[src/rtl/bram_fifo_ctrl.sv]
// bram_fifo_ctrl: sequencer that wraps a 1W/1R block RAM with a registered read
// (1-cycle latency) into a first-word-fall-through FIFO with valid/ready on both sides.
// Capacity is DEPTH words in RAM plus a 2-entry output buffer that hides the read latency.
// Optional feature macro: FIFO_ALMOST_FLAGS_EN adds o_almost_full / o_almost_empty.

// Simulation-time invariants of the controller.
module bram_fifo_ctrl_chk #(
  parameter int DATA_W = 8,
  parameter int DEPTH  = 8,
  parameter int ADDR_W = $clog2(DEPTH)
) (
  input logic              clk,
  input logic              rstn,
  input logic              ready,
  input logic              wren,
  input logic [ADDR_W:0]   ram_cnt,
  input logic [1:0]        out_cnt,
  input logic              valid,
  input logic              down_ready,
  input logic [DATA_W-1:0] data
);

  localparam logic [ADDR_W:0] RAM_FULL = (ADDR_W + 1)'(DEPTH);

  a_no_push_when_full: assert property (@(posedge clk) disable iff (!rstn) wren |-> ready);
  a_ram_cnt_bound:     assert property (@(posedge clk) disable iff (!rstn) ram_cnt <= RAM_FULL);
  a_out_cnt_bound:     assert property (@(posedge clk) disable iff (!rstn) out_cnt <= 2'd2);
  a_head_stable:       assert property (@(posedge clk) disable iff (!rstn)
                                        (valid && !down_ready) |=> (valid && $stable(data)));

endmodule

module bram_fifo_ctrl #(
  parameter int DATA_W = 8,
  parameter int DEPTH  = 8,
  parameter int ADDR_W = $clog2(DEPTH),
  parameter int CNT_W  = $clog2(DEPTH + 3)
`ifdef FIFO_ALMOST_FLAGS_EN
  ,
  parameter int AF_LEVEL = DEPTH,
  parameter int AE_LEVEL = 2
`endif
) (
  input  logic              clk,
  input  logic              rstn,
  input  logic [DATA_W-1:0] i_data,
  input  logic              i_valid,
  output logic              o_ready,
  output logic [DATA_W-1:0] o_data,
  output logic              o_valid,
  input  logic              i_ready,
  output logic              o_ram_wren,
  output logic [ADDR_W-1:0] o_ram_waddr,
  output logic [DATA_W-1:0] o_ram_wdata,
  output logic [ADDR_W-1:0] o_ram_raddr,
  input  logic [DATA_W-1:0] i_ram_rdata,
  output logic [CNT_W-1:0]  o_count
`ifdef FIFO_ALMOST_FLAGS_EN
  ,
  output logic              o_almost_full,
  output logic              o_almost_empty
`endif
);

  if ((DEPTH < 2) || ((DEPTH & (DEPTH - 1)) != 0)) begin : g_bad_depth
    $error("bram_fifo_ctrl: DEPTH must be a power of 2 and >= 2");
  end

  localparam logic [ADDR_W:0]   RAM_FULL = (ADDR_W + 1)'(DEPTH);
  localparam logic [ADDR_W:0]   CNT_ONE  = (ADDR_W + 1)'(1);
  localparam logic [ADDR_W-1:0] PTR_ONE  = ADDR_W'(1);

  logic [ADDR_W-1:0] wr_ptr_r;
  logic [ADDR_W-1:0] rd_ptr_r;
  logic [ADDR_W:0]   ram_cnt_r;
  logic [ADDR_W:0]   ram_cnt_n;
  logic              inflight_r;
  logic [1:0]        out_cnt_r;
  logic [1:0]        out_cnt_n;
  logic [DATA_W-1:0] buf0_r;
  logic [DATA_W-1:0] buf1_r;
  logic [DATA_W-1:0] buf0_n;
  logic [DATA_W-1:0] buf1_n;
  logic              ready_r;
  logic              valid_r;
  logic [CNT_W-1:0]  count_r;
  logic [CNT_W-1:0]  count_n;
  logic              push_s;
  logic              pop_s;
  logic              fetch_s;
  logic [2:0]        room_s;
  logic [1:0]        slot_s;

  // Handshakes use only registered state on the output side.
  assign push_s = i_valid & ready_r;
  assign pop_s  = valid_r & i_ready;

  // RAM write port is a straight pass-through of the upstream beat.
  assign o_ram_wren  = push_s;
  assign o_ram_waddr = wr_ptr_r;
  assign o_ram_wdata = i_data;
  assign o_ram_raddr = rd_ptr_r;

  assign o_ready = ready_r;
  assign o_valid = valid_r;
  assign o_data  = buf0_r;
  assign o_count = count_r;

  // Fetch decision: read the RAM only when the buffer will have a free slot for the returning word.
  always_comb begin
    room_s  = {1'b0, out_cnt_r} + {2'b00, inflight_r} - {2'b00, pop_s};
    fetch_s = (ram_cnt_r != {(ADDR_W + 1){1'b0}}) && (room_s < 3'd2);
  end

  // RAM occupancy: only completed writes count, so a fetch never races the same-cycle write.
  always_comb begin
    ram_cnt_n = ram_cnt_r;
    case ({push_s, fetch_s})
      2'b10:   ram_cnt_n = ram_cnt_r + CNT_ONE;
      2'b01:   ram_cnt_n = ram_cnt_r - CNT_ONE;
      default: ram_cnt_n = ram_cnt_r;
    endcase
  end

  // Output buffer: shift on pop, then land the in-flight read word in the first free slot.
  always_comb begin
    buf0_n    = buf0_r;
    buf1_n    = buf1_r;
    slot_s    = out_cnt_r - {1'b0, pop_s};
    out_cnt_n = out_cnt_r + {1'b0, inflight_r} - {1'b0, pop_s};
    if (pop_s) begin
      buf0_n = buf1_r;
    end else begin
      buf0_n = buf0_r;
    end
    if (inflight_r) begin
      if (slot_s == 2'd0) begin
        buf0_n = i_ram_rdata;
      end else begin
        buf1_n = i_ram_rdata;
      end
    end else begin
      buf1_n = buf1_r;
    end
  end

  // Total occupancy after this edge: RAM words, the word being read, and buffered words.
  always_comb begin
    count_n = CNT_W'(ram_cnt_n) + CNT_W'(fetch_s) + CNT_W'(out_cnt_n);
  end

  // Pointer, occupancy and output-buffer state.
  always_ff @(posedge clk or negedge rstn) begin
    if (!rstn) begin
      wr_ptr_r   <= {ADDR_W{1'b0}};
      rd_ptr_r   <= {ADDR_W{1'b0}};
      ram_cnt_r  <= {(ADDR_W + 1){1'b0}};
      inflight_r <= 1'b0;
      out_cnt_r  <= 2'd0;
      buf0_r     <= {DATA_W{1'b0}};
      buf1_r     <= {DATA_W{1'b0}};
      ready_r    <= 1'b0;
      valid_r    <= 1'b0;
      count_r    <= {CNT_W{1'b0}};
    end else begin
      if (push_s) begin
        wr_ptr_r <= wr_ptr_r + PTR_ONE;
      end else begin
        wr_ptr_r <= wr_ptr_r;
      end
      if (fetch_s) begin
        rd_ptr_r <= rd_ptr_r + PTR_ONE;
      end else begin
        rd_ptr_r <= rd_ptr_r;
      end
      ram_cnt_r  <= ram_cnt_n;
      inflight_r <= fetch_s;
      out_cnt_r  <= out_cnt_n;
      buf0_r     <= buf0_n;
      buf1_r     <= buf1_n;
      ready_r    <= (ram_cnt_n != RAM_FULL);
      valid_r    <= (out_cnt_n != 2'd0);
      count_r    <= count_n;
    end
  end

`ifdef FIFO_ALMOST_FLAGS_EN
  // Threshold flags follow the registered count on the same edge.
  always_ff @(posedge clk or negedge rstn) begin
    if (!rstn) begin
      o_almost_full  <= 1'b0;
      o_almost_empty <= 1'b1;
    end else begin
      o_almost_full  <= (count_n >= CNT_W'(AF_LEVEL));
      o_almost_empty <= (count_n <= CNT_W'(AE_LEVEL));
    end
  end
`endif

  bram_fifo_ctrl_chk #(
    .DATA_W (DATA_W),
    .DEPTH  (DEPTH),
    .ADDR_W (ADDR_W)
  ) u_chk (
    .clk        (clk),
    .rstn       (rstn),
    .ready      (ready_r),
    .wren       (o_ram_wren),
    .ram_cnt    (ram_cnt_r),
    .out_cnt    (out_cnt_r),
    .valid      (valid_r),
    .down_ready (i_ready),
    .data       (buf0_r)
  );

endmodule

[config.mk]
export PLATFORM = asap7
export DESIGN_NAME = bram_fifo_ctrl
export DESIGN_NICKNAME = d
export VERILOG_FILES = /design/src/rtl/bram_fifo_ctrl.sv
export SDC_FILE = /design/constraint.sdc
export NUM_CORES = 1
export LEC_CHECK = 0
export ABC_CLOCK_PERIOD_IN_PS = 550
export BUFFER_PORTS_ARGS = -buffer_cell BUFx2_ASAP7_75t_R
export CORE_MARGIN = 1.2
export CORE_UTILIZATION = 30
export CORNER = TC
export CTS_CLUSTER_DIAMETER = 10
export DETAILED_ROUTE_END_ITERATION = 8
export GPL_TIMING_DRIVEN = 0
export SYNTH_ARGS = -nofsm -noshare
export SYNTH_HDL_FRONTEND = slang
export SYNTH_SLANG_ARGS = --single-unit
[constraint.sdc]
# times in ps, capacitances in fF
create_clock -name clk -period 550 [get_ports clk]
set_input_delay 27.5 -clock clk [delete_from_list [all_inputs] [get_ports clk]]
set_output_delay 27.5 -clock clk [all_outputs]
set_load 10 [all_outputs]
==> results of run 1 <==
sequential cells by signal, indices dropped and copies added, names as in the netlist:
register,count
buf1_r,8
inflight_r,1
o_count,4
o_data,8
o_ram_raddr,3
o_ram_waddr,3
o_ready,1
o_valid,1
out_cnt_r,2
ram_cnt_r,4
final timing paths:
kind / slack (ps) / to / cells past startpoint / from
max: 60 / o_count[3] / 13 / out_cnt_r[0]
min: 7 / o_data[7] / 3 / i_ram_rdata[7]
max reg2reg: 60 / o_count[3] / 13 / out_cnt_r[0]
min reg2reg: 74 / o_data[0] / 2 / buf1_r[0]
max in group asynchronous: 502 / o_ram_waddr[1] / 2 / rstn
min in group asynchronous: 11 / o_data[4] / 2 / rstn
metrics by stage:
| stage | instances | utilization [%] | hold WS [ps] | setup slack, ps | total power [mW] |
|---|---|---|---|---|---|
| finish | 342 | 39.5 | 6.96 | 59.5 | 0.631 |
| global route | 342 | 39.5 | 1.67 | 38.2 | 0.657 |
| CTS | 342 | 39.5 | 4.92 | 56.2 | 0.636 |
| detailed placement | 325 | 37.9 | 54.3 | 67.3 | 0.586 |
| global placement | 325 | 37.9 | 54.3 | 68.6 | 0.584 |
| floorplan | 215 | - | 6.34 | 71.9 | 0.531 |
placed cells by master (no fill, tap or decap), drive strengths merged, types with 3 or more instances in the layout:
master / netlist / final
AO21: 19 / 19
AND3: 5 / 5
DFFASRHQN: 35 / 35
INV: 32 / 33
NAND2: 7 / 7
AOI211: 10 / 10
XNOR2: 12 / 12
AND2: 11 / 11
OA21: 4 / 4
BUF: 15 / 71
TIEHI: 1 / 35
FA: 3 / 3
NOR2: 12 / 12
metal layers:
layer / GRT usage, % / vias to the layer above
M6: 0 / 0
M2: 9.07 / 986
M3: 7.89 / 104
M4: 2.24 / 31
M5: 1.76 / 0
M1: - / 702
M7: 0 / -
worst register-to-register path, delay by kind of cell, from the launching register on:
kind / cells / stage delay, ps
AO/OA/AOI/OAI: 3 / 89
XOR/XNOR: 1 / 30
adder cells (fa/ha/maj): 2 / 107
buffers and inverters: 3 / 59
flip-flops: 1 / 66
AND/OR/NAND/NOR: 4 / 123
power groups by stage:
stage / Combinational (mW) / Clock, mW / Sequential, mW
after floorplan: 0.364 / 0 / 0.167
after global placement: 0.414 / 0 / 0.170
after detailed placement: 0.416 / 0 / 0.170
after CTS: 0.418 / 0.0505 / 0.168
after global routing: 0.434 / 0.0529 / 0.170
final: 0.414 / 0.0493 / 0.167
cell families after synthesis:
group           count (synthesis)  synth area share [%]
other cells                     1                 0.158
flops                          35                  47.8
fa+ha+maj                       3                  2.21
buf+inv                        47                  10.5
compound gates                 38                  16.4
simple gates                   45                  15.9
xor+xnor                       12                  6.99
what timing repair did:
| item | in CTS | in global routing |
|---|---|---|
| hold buffers | 9 | 0 |
| endpoints found under the hold margin | 19 | 0 |
| endpoints found under the setup margin | 0 | 0 |
layout make-up:
class	instances	area share [%]
sequential	35	37.2
multi-input combinational	98	32.3
timing repair buffer	49	10.0
tap	70	5.72
inverter	32	4.29
tie	35	4.29
buffer	15	3.88
clock buffer	7	2.08
clock inverter	1	0.204
==> results.md, run 1 <==
- Outcome: finished clean
- Final HPWL DP: roughly 370 um
- Total global-route track usage: under 10%
- Remaining DRCs: 0
- ANT nets after route: 0
- Logic pwr share: about 66%
- Fin crit share: 89.2%
- CORE AREA: about 90 um^2
- Post-route M2 wirelength: roughly 190 um
- Yosys warnings: 1
- Net Sw Power: just under 0.3 mW
- CP Data Arrival Time: approximately 530 ps
- Gate Count Post-Synth: between 150 and 200
- Fmax achieved: 2040 MHz
- Largest delay share family, worst path: simple AND/OR/NAND/NOR gates
- Synth top area share: roughly 48%
- Post-synth top area cell: DFFASRHQNx1
- Core Rows: 35
- Mean Syn Cell Area: ~0.15 um^2
- Multi-input logic area: roughly 12 um^2
- Routed wire length: approximately 500 um
- CTS Sinks: 35
- CP Data Required Time: between 500 and 600 ps
- H-tree depth: 2
- Post-route design area: ~36 um^2
- Minimum clock period: roughly 500 ps
- First-pass GRT wire length: 814 um
- Power Internal: 0.334 mW
- Die X: 12.0 um
- CTS resizes: 0
- Min-delay worst type: input pin to flip-flop
- Die Y: between 10 and 15 um
- Clock Pin Slew Worst Setup and Hold Paths: 35 ps
- Worst Path Buf+Inv: 3
- Yosys reg bits: 35
- Layout Nets: between 200 and 300
- Drt wl/cell: about 1.4 um
- Top Metal Used: M5
- Switching Share: between 40% and 50%
- GRT Residual Overflow: 0
- Top cells by area, synth: DFFASRHQNx1, XNOR2x2, AOI211x1
- I/O pins: around 50
- Proportion of layout cells with a drive suffix above 1: approximately 40%
- CP Max Fanout: 7
- Die ar.: between 100 and 150 um^2
- Slowest stage cell, crit path: FAx1
- Slew headroom: between 50% and 60%
- TNS Setup: 0 ps
- Final setup fails: 0
- Maximum clock insertion buffer count: 2
- CP max stage delay: approximately 70 ps
- # diodes: 0
- Synth cell types: 34
- Worst VDD drop: approximately 0.0034 V
- Register area: between 10 and 15 um^2
- Worst-Skew Late Latency: 52 ps
- Slew Limit Fails: 0
- # fillers: around 470
- Seq pwr share: 26.5%
- M3 wire len: roughly 230 um
- Post-Syn Area: between 20 and 30 um^2
- Post-CTS Setup Bufs: 0
- TritonCTS buffer count: 5
- Final hold vios: 0
- Commonest cells post-synth: DFFASRHQNx1, INVx1, AO21x1
- Setup CP Type: flip-flop to flip-flop
- Gp weighted congestion: ~0.50
- Placed cell areas: between 30 and 40 um^2
- Clock root buffer: BUFx2
- Synth async-reset ratio: 100%
- Worst Setup Start Kind: flip-flop
- Clk pwr share: ~7.8%
- Initial DRC count: 50
- Area grow syn2layout: 28.5%
- Count leader, synth: DFFASRHQNx1
- RSZ-0062 raised after global routing: false
- Leakage: approximately 21 nW
- DRT Pass-1 Iters: 3
- Largest net degree at the start of global routing: 36
- Max-Cap Viols: 0
- Pwr per Cell Area: roughly 18,000 nW/um^2
- I/O Buffers: 40
- Crit. End Element: flip-flop
- Worst-margin pin slew: 159 ps
- CTS tree: done
- DR vias: around 1,800
- Number of global-route vias before repair: approximately 1,800
- M4 WL: about 44 um
- Setup skew after layout: around 4.9 ps
- Initial Util: 30.7%
- DR vias/cell: around 5.3
- Top_reg_cell synth: DFFASRHQNx1
- CP cell instances: BUFx6f -> OA21x2 -> AO21x1 -> NAND3x2 -> INVx6 -> AND2x2 -> FAx1 -> INVx1 -> OA21x2 -> FAx1 -> AND3x1 -> OR4x1 -> XNOR2x2
- Sequential area share after synthesis: 47.8%
Power figures use the tool's default switching activity.
==> run 2: changes to the inputs <==
--- a/config.mk
+++ b/config.mk
@@ -13,6 +13,7 @@
 export CTS_CLUSTER_DIAMETER = 10
 export DETAILED_ROUTE_END_ITERATION = 8
 export GPL_TIMING_DRIVEN = 0
+export PLACE_DENSITY_LB_ADDON = 0.2
 export SYNTH_ARGS = -nofsm -noshare
 export SYNTH_HDL_FRONTEND = slang
 export SYNTH_SLANG_ARGS = --single-unit
==> run 2 against run 1 <==
Net effect:
- the run now ends with hold timing unresolved
- largest cell class unchanged
- combinational power is essentially flat
- utilization shrank 0.081 points
- critical endpoint unchanged
- critical path depth is the same
- cell area shrank 0.20%
- final cell count shrank 0.29%
==> results.md, run 2 (synthesis gave the netlist of run 1 again) <==
- H-tree depth: 2 (unchanged)
- CP max stage delay: 70 ps (about the same)
- Setup skew after layout: 4.54 ps (-0.330 ps)
- Register area: 13.3 um^2 (unchanged)
- GRT Residual Overflow: 0 (unchanged)
- Number of global-route vias before repair: 1,799 (+0.95%)
- Net Sw Power: 0.297 mW (about the same)
- Outcome: finished with violations
- Worst-Skew Late Latency: 52 ps (about the same)
- Setup CP Type: flip-flop to flip-flop
- Die Y: 12.0 um (unchanged)
- Remaining DRCs: 0 (unchanged)
- First-pass GRT wire length: 833 um (+2.3%)
- Worst Path Buf+Inv: 3 (unchanged)
- CP Data Required Time: 587 ps (about the same)
- RSZ-0062 raised after global routing: false
- CTS Sinks: 35 (unchanged)
- Worst setup path start: inflight_r
- Maximum clock insertion buffer count: 2 (unchanged)
- Clk pwr share: 7.8% (about the same)
- ANT nets after route: 0 (unchanged)
- TNS Setup: 0 ps (unchanged)
- CP Max Fanout: 7 (unchanged)
- Hold_buf cts: 8 (-1)
- Pwr per Cell Area: 17,700 nW/um^2 (+0.23%)
- Seq pwr share: 26.4% (about the same)
- Switching Share: 47.0% (about the same)
- Die ar.: 144 um^2 (unchanged)
- Post-route design area: 35.6 um^2 (-0.20%)
- DR vias/cell: 5.39 (+1.1%)
- Crit path capture: o_count[3]
- Power Internal: 0.334 mW (about the same)
- Worst Setup Start Kind: flip-flop
- CP Data Arrival Time: 528 ps (about the same)
- Post-route M2 wirelength: 201 um (+4.1%)
- Final hold slack: -0.0641 ps (-7.03 ps)
- CORE AREA: 90.3 um^2 (unchanged)
- Logic pwr share: 65.7% (about the same)
- Min-delay worst type: input pin to async pin
- CTS resizes: 0 (unchanged)
- Leakage: 21.3 nW (-0.32%)
- Final HPWL DP: 371 um (+0.73%)
- Clock Pin Slew Worst Setup and Hold Paths: 34 ps (about the same)
- Fmax achieved: 2040 MHz (-0.18%)
- Layout Nets: 293 (-0.34%)
- I/O pins: 49 (unchanged)
- Post-CTS Setup Bufs: 0 (unchanged)
- Largest delay share family, worst path: simple AND/OR/NAND/NOR gates
- Final Non-Filler Cells: 341 (-0.29%)
- TritonCTS buffer count: 5 (unchanged)
- M3 wire len: 238 um (+5.8%)
- # diodes: 0 (unchanged)
- Initial DRC count: 36 (-28%)
- # fillers: 483 (+3.9%)
- Reg2reg path depth: 13 (unchanged)
- Slew headroom: 51.0% (+0.73 points)
- Crit. End Element: flip-flop
- Drt wl/cell: 1.48 um (+3.4%)
- Area grow syn2layout: 28.3%
- RR Startpoint: inflight_r
- DRT Pass-1 Iters: 2 (-1)
- Core Rows: 35 (unchanged)
- Final setup fails: 0 (unchanged)
- Proportion of layout cells with a drive suffix above 1: 40.2% (-0.22 points)
- Slew Limit Fails: 0 (unchanged)
- Worst VDD drop: 0.00340 V (+1.3%)
- Placed insts: 325 (unchanged)
- CP cell instances: BUFx6f -> OA21x2 -> AO21x1 -> NAND3x2 -> INVx6 -> AND2x2 -> FAx1 -> INVx1 -> OA21x2 -> FAx1 -> AND3x1 -> OR4x1 -> XNOR2x2
- Worst r2r dst: o_count[3]
- Core Util, Final: 39.4% (-0.081 points)
- Die X: 12.0 um (unchanged)
- Slowest stage cell, crit path: FAx1
- Initial Util: 30.7% (unchanged)
- Commonest non-fill, non-tap cell in the layout: BUFx2
- I/O Buffers: 40 (unchanged)
- Failing checks: hold timing
- CTS tree: done
- DR vias: 1,838 (+0.82%)
- Placed cell areas: 34.2 um^2 (unchanged)
- Final hold vios: 2 (+2)
- Worst-margin pin slew: 157 ps (-2.35 ps)
- Minimum clock period: 491 ps (+0.907 ps)
- Total global-route track usage: 4.39% (+0.13 points)
- Stages on the worst setup path: 13 (unchanged)
- Most frequent cells in the layout: BUFx2, DFFASRHQNx1, TIEHIx1
- R2r setup slk: 59 ps (about the same)
- Clock root buffer: BUFx2
- Largest net degree at the start of global routing: 36 (unchanged)
- Multi-input logic area: 11.5 um^2 (unchanged)
- Gp weighted congestion: 0.499 (-0.79%)
- Fin crit share: 89.3% (+0.16 points)
- M4 WL: 36 um (-18%)
- Max-Cap Viols: 0 (unchanged)
- Routed wire length: 504 um (+3.1%)
## run 2: changes by cell type in the layout (fill, tap and decap cells not counted)
cell   before  now
BUFx2      63   62
## run 2: final cells by class
| cell class | instances | area share [%] |
|---|---|---|
| clock inverter | 1 | 0.205 |
| multi-input combinational | 98 | 32.4 |
| clock buffer | 7 | 2.09 |
| buffer | 15 | 3.89 |
| inverter | 32 | 4.30 |
| tie | 35 | 4.30 |
| timing repair buffer | 48 | 9.83 |
| tap | 70 | 5.73 |
| sequential | 35 | 37.3 |
## run 2: power by group through the flow
stage,Combinational (mW),Sequential [mW],Clock (mW)
floorplan,0.364,0.167,0
global placement,0.416,0.170,0
detailed placement,0.418,0.170,0
global route,0.435,0.170,0.0532
finish,0.415,0.167,0.0494
CTS,0.419,0.167,0.0511
## run 2: how the worst min path moves through the flow
stage                         from         end  cells after the start
detailed placement  i_ram_rdata[1]   o_data[1]                      2
CTS                           rstn   o_data[3]                      1
global placement    i_ram_rdata[7]   o_data[7]                      2
floorplan                     rstn   buf1_r[0]                      0
global route                  rstn   o_data[3]                      1
finish                        rstn  o_count[2]                      1
## run 2: worst register-to-register path, stage by stage, from the launching register on
cell and delay, ps:
DFFASRHQNx1 66, BUFx6f 26, OA21x2 25, AO21x1 36, NAND3x2 32, INVx6 16
AND2x2 27, FAx1 70, INVx1 17, OA21x2 28, FAx1 38, AND3x1 27
OR4x1 39, XNOR2x2 31
## run 2: metrics by stage
stage	total power, mW	worst slack [ps]
global placement	0.586	66.5
CTS	0.638	56.1
floorplan	0.531	71.9
finish	0.631	58.6
global route	0.658	41.8
detailed placement	0.588	63.1
## run 2: layer usage
metal / share of wire (%) / track usage [%]
M6: 0 / 0
M5: 5.4 / 1.84
M2: 40 / 9.08
M7: 0 / 0
M4: 7.1 / 1.95
M3: 47 / 8.64
==> run 3: changes to the inputs <==
--- a/config.mk
+++ b/config.mk
@@ -8,7 +8,7 @@
 export ABC_CLOCK_PERIOD_IN_PS = 550
 export BUFFER_PORTS_ARGS = -buffer_cell BUFx2_ASAP7_75t_R
 export CORE_MARGIN = 1.2
-export CORE_UTILIZATION = 30
+export CORE_UTILIZATION = 55
 export CORNER = TC
 export CTS_CLUSTER_DIAMETER = 10
 export DETAILED_ROUTE_END_ITERATION = 8
==> run 3 against run 2 <==
Net effect:
- the flow now finishes without violations
- maximum frequency grew 0.49%
- utilization is 35 points higher
- via count increased by 0.87%
- critical path depth is the same
- clock power rose by 15%
- clock skew hardly changed
- worst hold slack improved by 8.8 ps
- first-iteration DRC count increased by 17%
- flip-flop and latch count unchanged
==> results.md, run 3 (synthesis gave the netlist of run 1 again) <==
- Proportion of layout cells with a drive suffix above 1: 40.4% (+0.22 points)
- CTS resizes: 0 (unchanged)
- H-tree depth: 2 (unchanged)
- R2r setup slk: 61 ps (+2 ps)
- Setup CP Type: flip-flop to flip-flop
- Clock root buffer: BUFx2
- I/O Buffers: 40 (unchanged)
- DR vias/cell: 5.76 (+6.8%)
- RSZ-0062 raised after global routing: false
- Largest delay share family, worst path: simple AND/OR/NAND/NOR gates
- Net Sw Power: 0.296 mW (-0.31%)
- Stages on the worst setup path: 13 (unchanged)
- Final HPWL DP: 358 um (-3.4%)
- Total global-route track usage: 7.01% (+2.6 points)
- Post-CTS Setup Bufs: 0 (unchanged)
- Maximum clock insertion buffer count: 2 (unchanged)
- CP Max Fanout: 7 (unchanged)
- Final hold vios: 0 (-2)
- Slew Limit Fails: 0 (unchanged)
- GRT Residual Overflow: 0 (unchanged)
- Slowest stage cell, crit path: FAx1
- Reg2reg path depth: 13 (unchanged)
- Setup skew after layout: 4.52 ps (-0.0221 ps)
- Switching Share: 46.3% (-0.70 points)
- CP cell instances: BUFx6f -> OA21x2 -> AO21x1 -> NAND3x2 -> INVx6 -> AND2x2 -> FAx1 -> INVx1 -> OA21x2 -> FAx1 -> AND3x1 -> OR4x1 -> XNOR2x2
- First-pass GRT wire length: 808 um (-3.0%)
- CP max stage delay: 70 ps (about the same)
- Worst VDD drop: 0.00380 V (+12%)
- CORE AREA: 47.4 um^2 (-48%)
- Drt wl/cell: 1.48 um (+0.23%)
- Core Rows: 25 (-29%)
- Worst setup path start: inflight_r
- Min-delay worst type: input pin to flip-flop
- Total power: 0.638 mW (+1.2%)
- # fillers: 270 (-44%)
- Slew headroom: 48.5% (-2.6 points)
- Worst r2r dst: o_count[3]
- DR vias: 1,854 (+0.87%)
- Leakage: 21.7 nW (+1.7%)
- Area grow syn2layout: 27.0%
- Final setup fails: 0 (unchanged)
- Die X: 9.50 um (-21%)
- Most frequent cells in the layout: BUFx2, DFFASRHQNx1, TIEHIx1
- Worst-margin pin slew: 165 ps (+8.18 ps)
- Minimum clock period: 489 ps (-2.39 ps)
- I/O pins: 49 (unchanged)
- Layout Nets: 294 (+0.34%)
- CTS Sinks: 35 (unchanged)
- Initial Util: 58.6% (+28 points)
- Commonest non-fill, non-tap cell in the layout: BUFx2
- Multi-input logic area: 11.5 um^2 (unchanged)
- Fmax achieved: 2050 MHz (+0.49%)
- RR Startpoint: inflight_r
- ANT nets after route: 0 (unchanged)
- Hold_buf cts: 9 (+1)
- Die ar.: 90.3 um^2 (-37%)
- CP Data Required Time: 586 ps (about the same)
- Initial DRC count: 42 (+17%)
- Seq pwr share: 26.2% (-0.2 points)
- TNS Setup: 0 ps (unchanged)
- Crit. End Element: flip-flop
- Outcome: finished clean
- Gp weighted congestion: 0.529 (+6.0%)
- Max-Cap Viols: 0 (unchanged)
- Worst Setup Start Kind: flip-flop
- Largest net degree at the start of global routing: 36 (unchanged)
- CTS tree: done
- Number of global-route vias before repair: 1,810 (+0.61%)
- CP Data Arrival Time: 525 ps (-3 ps)
- Clk pwr share: 8.9% (+1.1 points)
- Worst-Skew Late Latency: 52 ps (about the same)
- TritonCTS buffer count: 5 (unchanged)
- Routed wire length: 477 um (-5.4%)
- # diodes: 0 (unchanged)
- Power Internal: 0.343 mW (+2.5%)
- Fin crit share: 88.9% (-0.43 points)
- Clock Pin Slew Worst Setup and Hold Paths: 33 ps (about the same)
- DRT Pass-1 Iters: 2 (unchanged)
- Crit path capture: o_count[3]
- Remaining DRCs: 0 (unchanged)
- Pwr per Cell Area: 18,100 nW/um^2 (+2.2%)
- Logic pwr share: 64.9% (-0.8 points)
- Register area: 13.3 um^2 (unchanged)
- Die Y: 9.50 um (-21%)
- Worst Path Buf+Inv: 3 (unchanged)
run 3: changes by cell type in the layout (fill, tap and decap cells not counted), sizes merged:
cell	previous run	this run
BUF	70	72
INV	33	32
run 3: worst min-delay path by stage:
stage                        start   endpoint  slack (ps)  cells after the start
finish              i_ram_rdata[0]  o_data[0]           9                      3
global route        i_ram_rdata[0]  o_data[0]           3                      3
CTS                 i_ram_rdata[0]  o_data[0]           6                      3
detailed placement  i_ram_rdata[1]  o_data[1]          54                      2
global placement    i_ram_rdata[2]  buf1_r[2]          54                      2
floorplan                     rstn  buf1_r[0]           6                      0
run 3: worst min-delay path, cell delays in order:
cell    delay [ps]
BUFx2           15
BUFx2           18
AO21x1          20
run 3: layer usage:
layer | up-vias | part of all wire (%) | GRT usage [%] | wire [um]
M7 | - | 0 | 0 | 0
M1 | 702 | - | - | -
M6 | 0 | 0 | 0 | 0
M5 | 0 | 6.3 | 3.28 | 30
M2 | 1003 | 36 | 14.6 | 170
M3 | 117 | 46 | 13.4 | 221
M4 | 32 | 11 | 3.24 | 54
run 3: area by class of cell:
| type | count | area share (%) |
|---|---|---|
| plain buffers | 15 | 3.93 |
| well taps | 50 | 4.14 |
| clock buffers | 8 | 2.77 |
| tie cells | 35 | 4.34 |
| inverters | 32 | 4.34 |
| flip-flops and latches | 35 | 37.6 |
| multi-input cells | 98 | 32.7 |
| repair buffers | 49 | 10.1 |
run 3: through the flow:
step           std cells  cell area (um^2)  hold WS (ps)  setup WS, ps  util, %
3_5_place_dp         305              33.6          53.8          70.2     71.0
2_1_floorplan        215              29.2          6.34          71.9        -
4_1_cts              322              35.3          6.48          58.9     74.4
6_report             322              35.3          8.69          61.0     74.4
3_3_place_gp         305              33.6          53.7          70.8     71.0
5_1_grt              322              35.3          3.23          38.2     74.4
run 3: power groups by stage:
stage	registers, mW	logic, mW	clock network (mW)
5_1_grt	0.170	0.434	0.0604
2_1_floorplan	0.167	0.364	0
6_report	0.167	0.414	0.0568
4_1_cts	0.168	0.417	0.0576
3_5_place_dp	0.170	0.414	0
3_3_place_gp	0.169	0.411	0
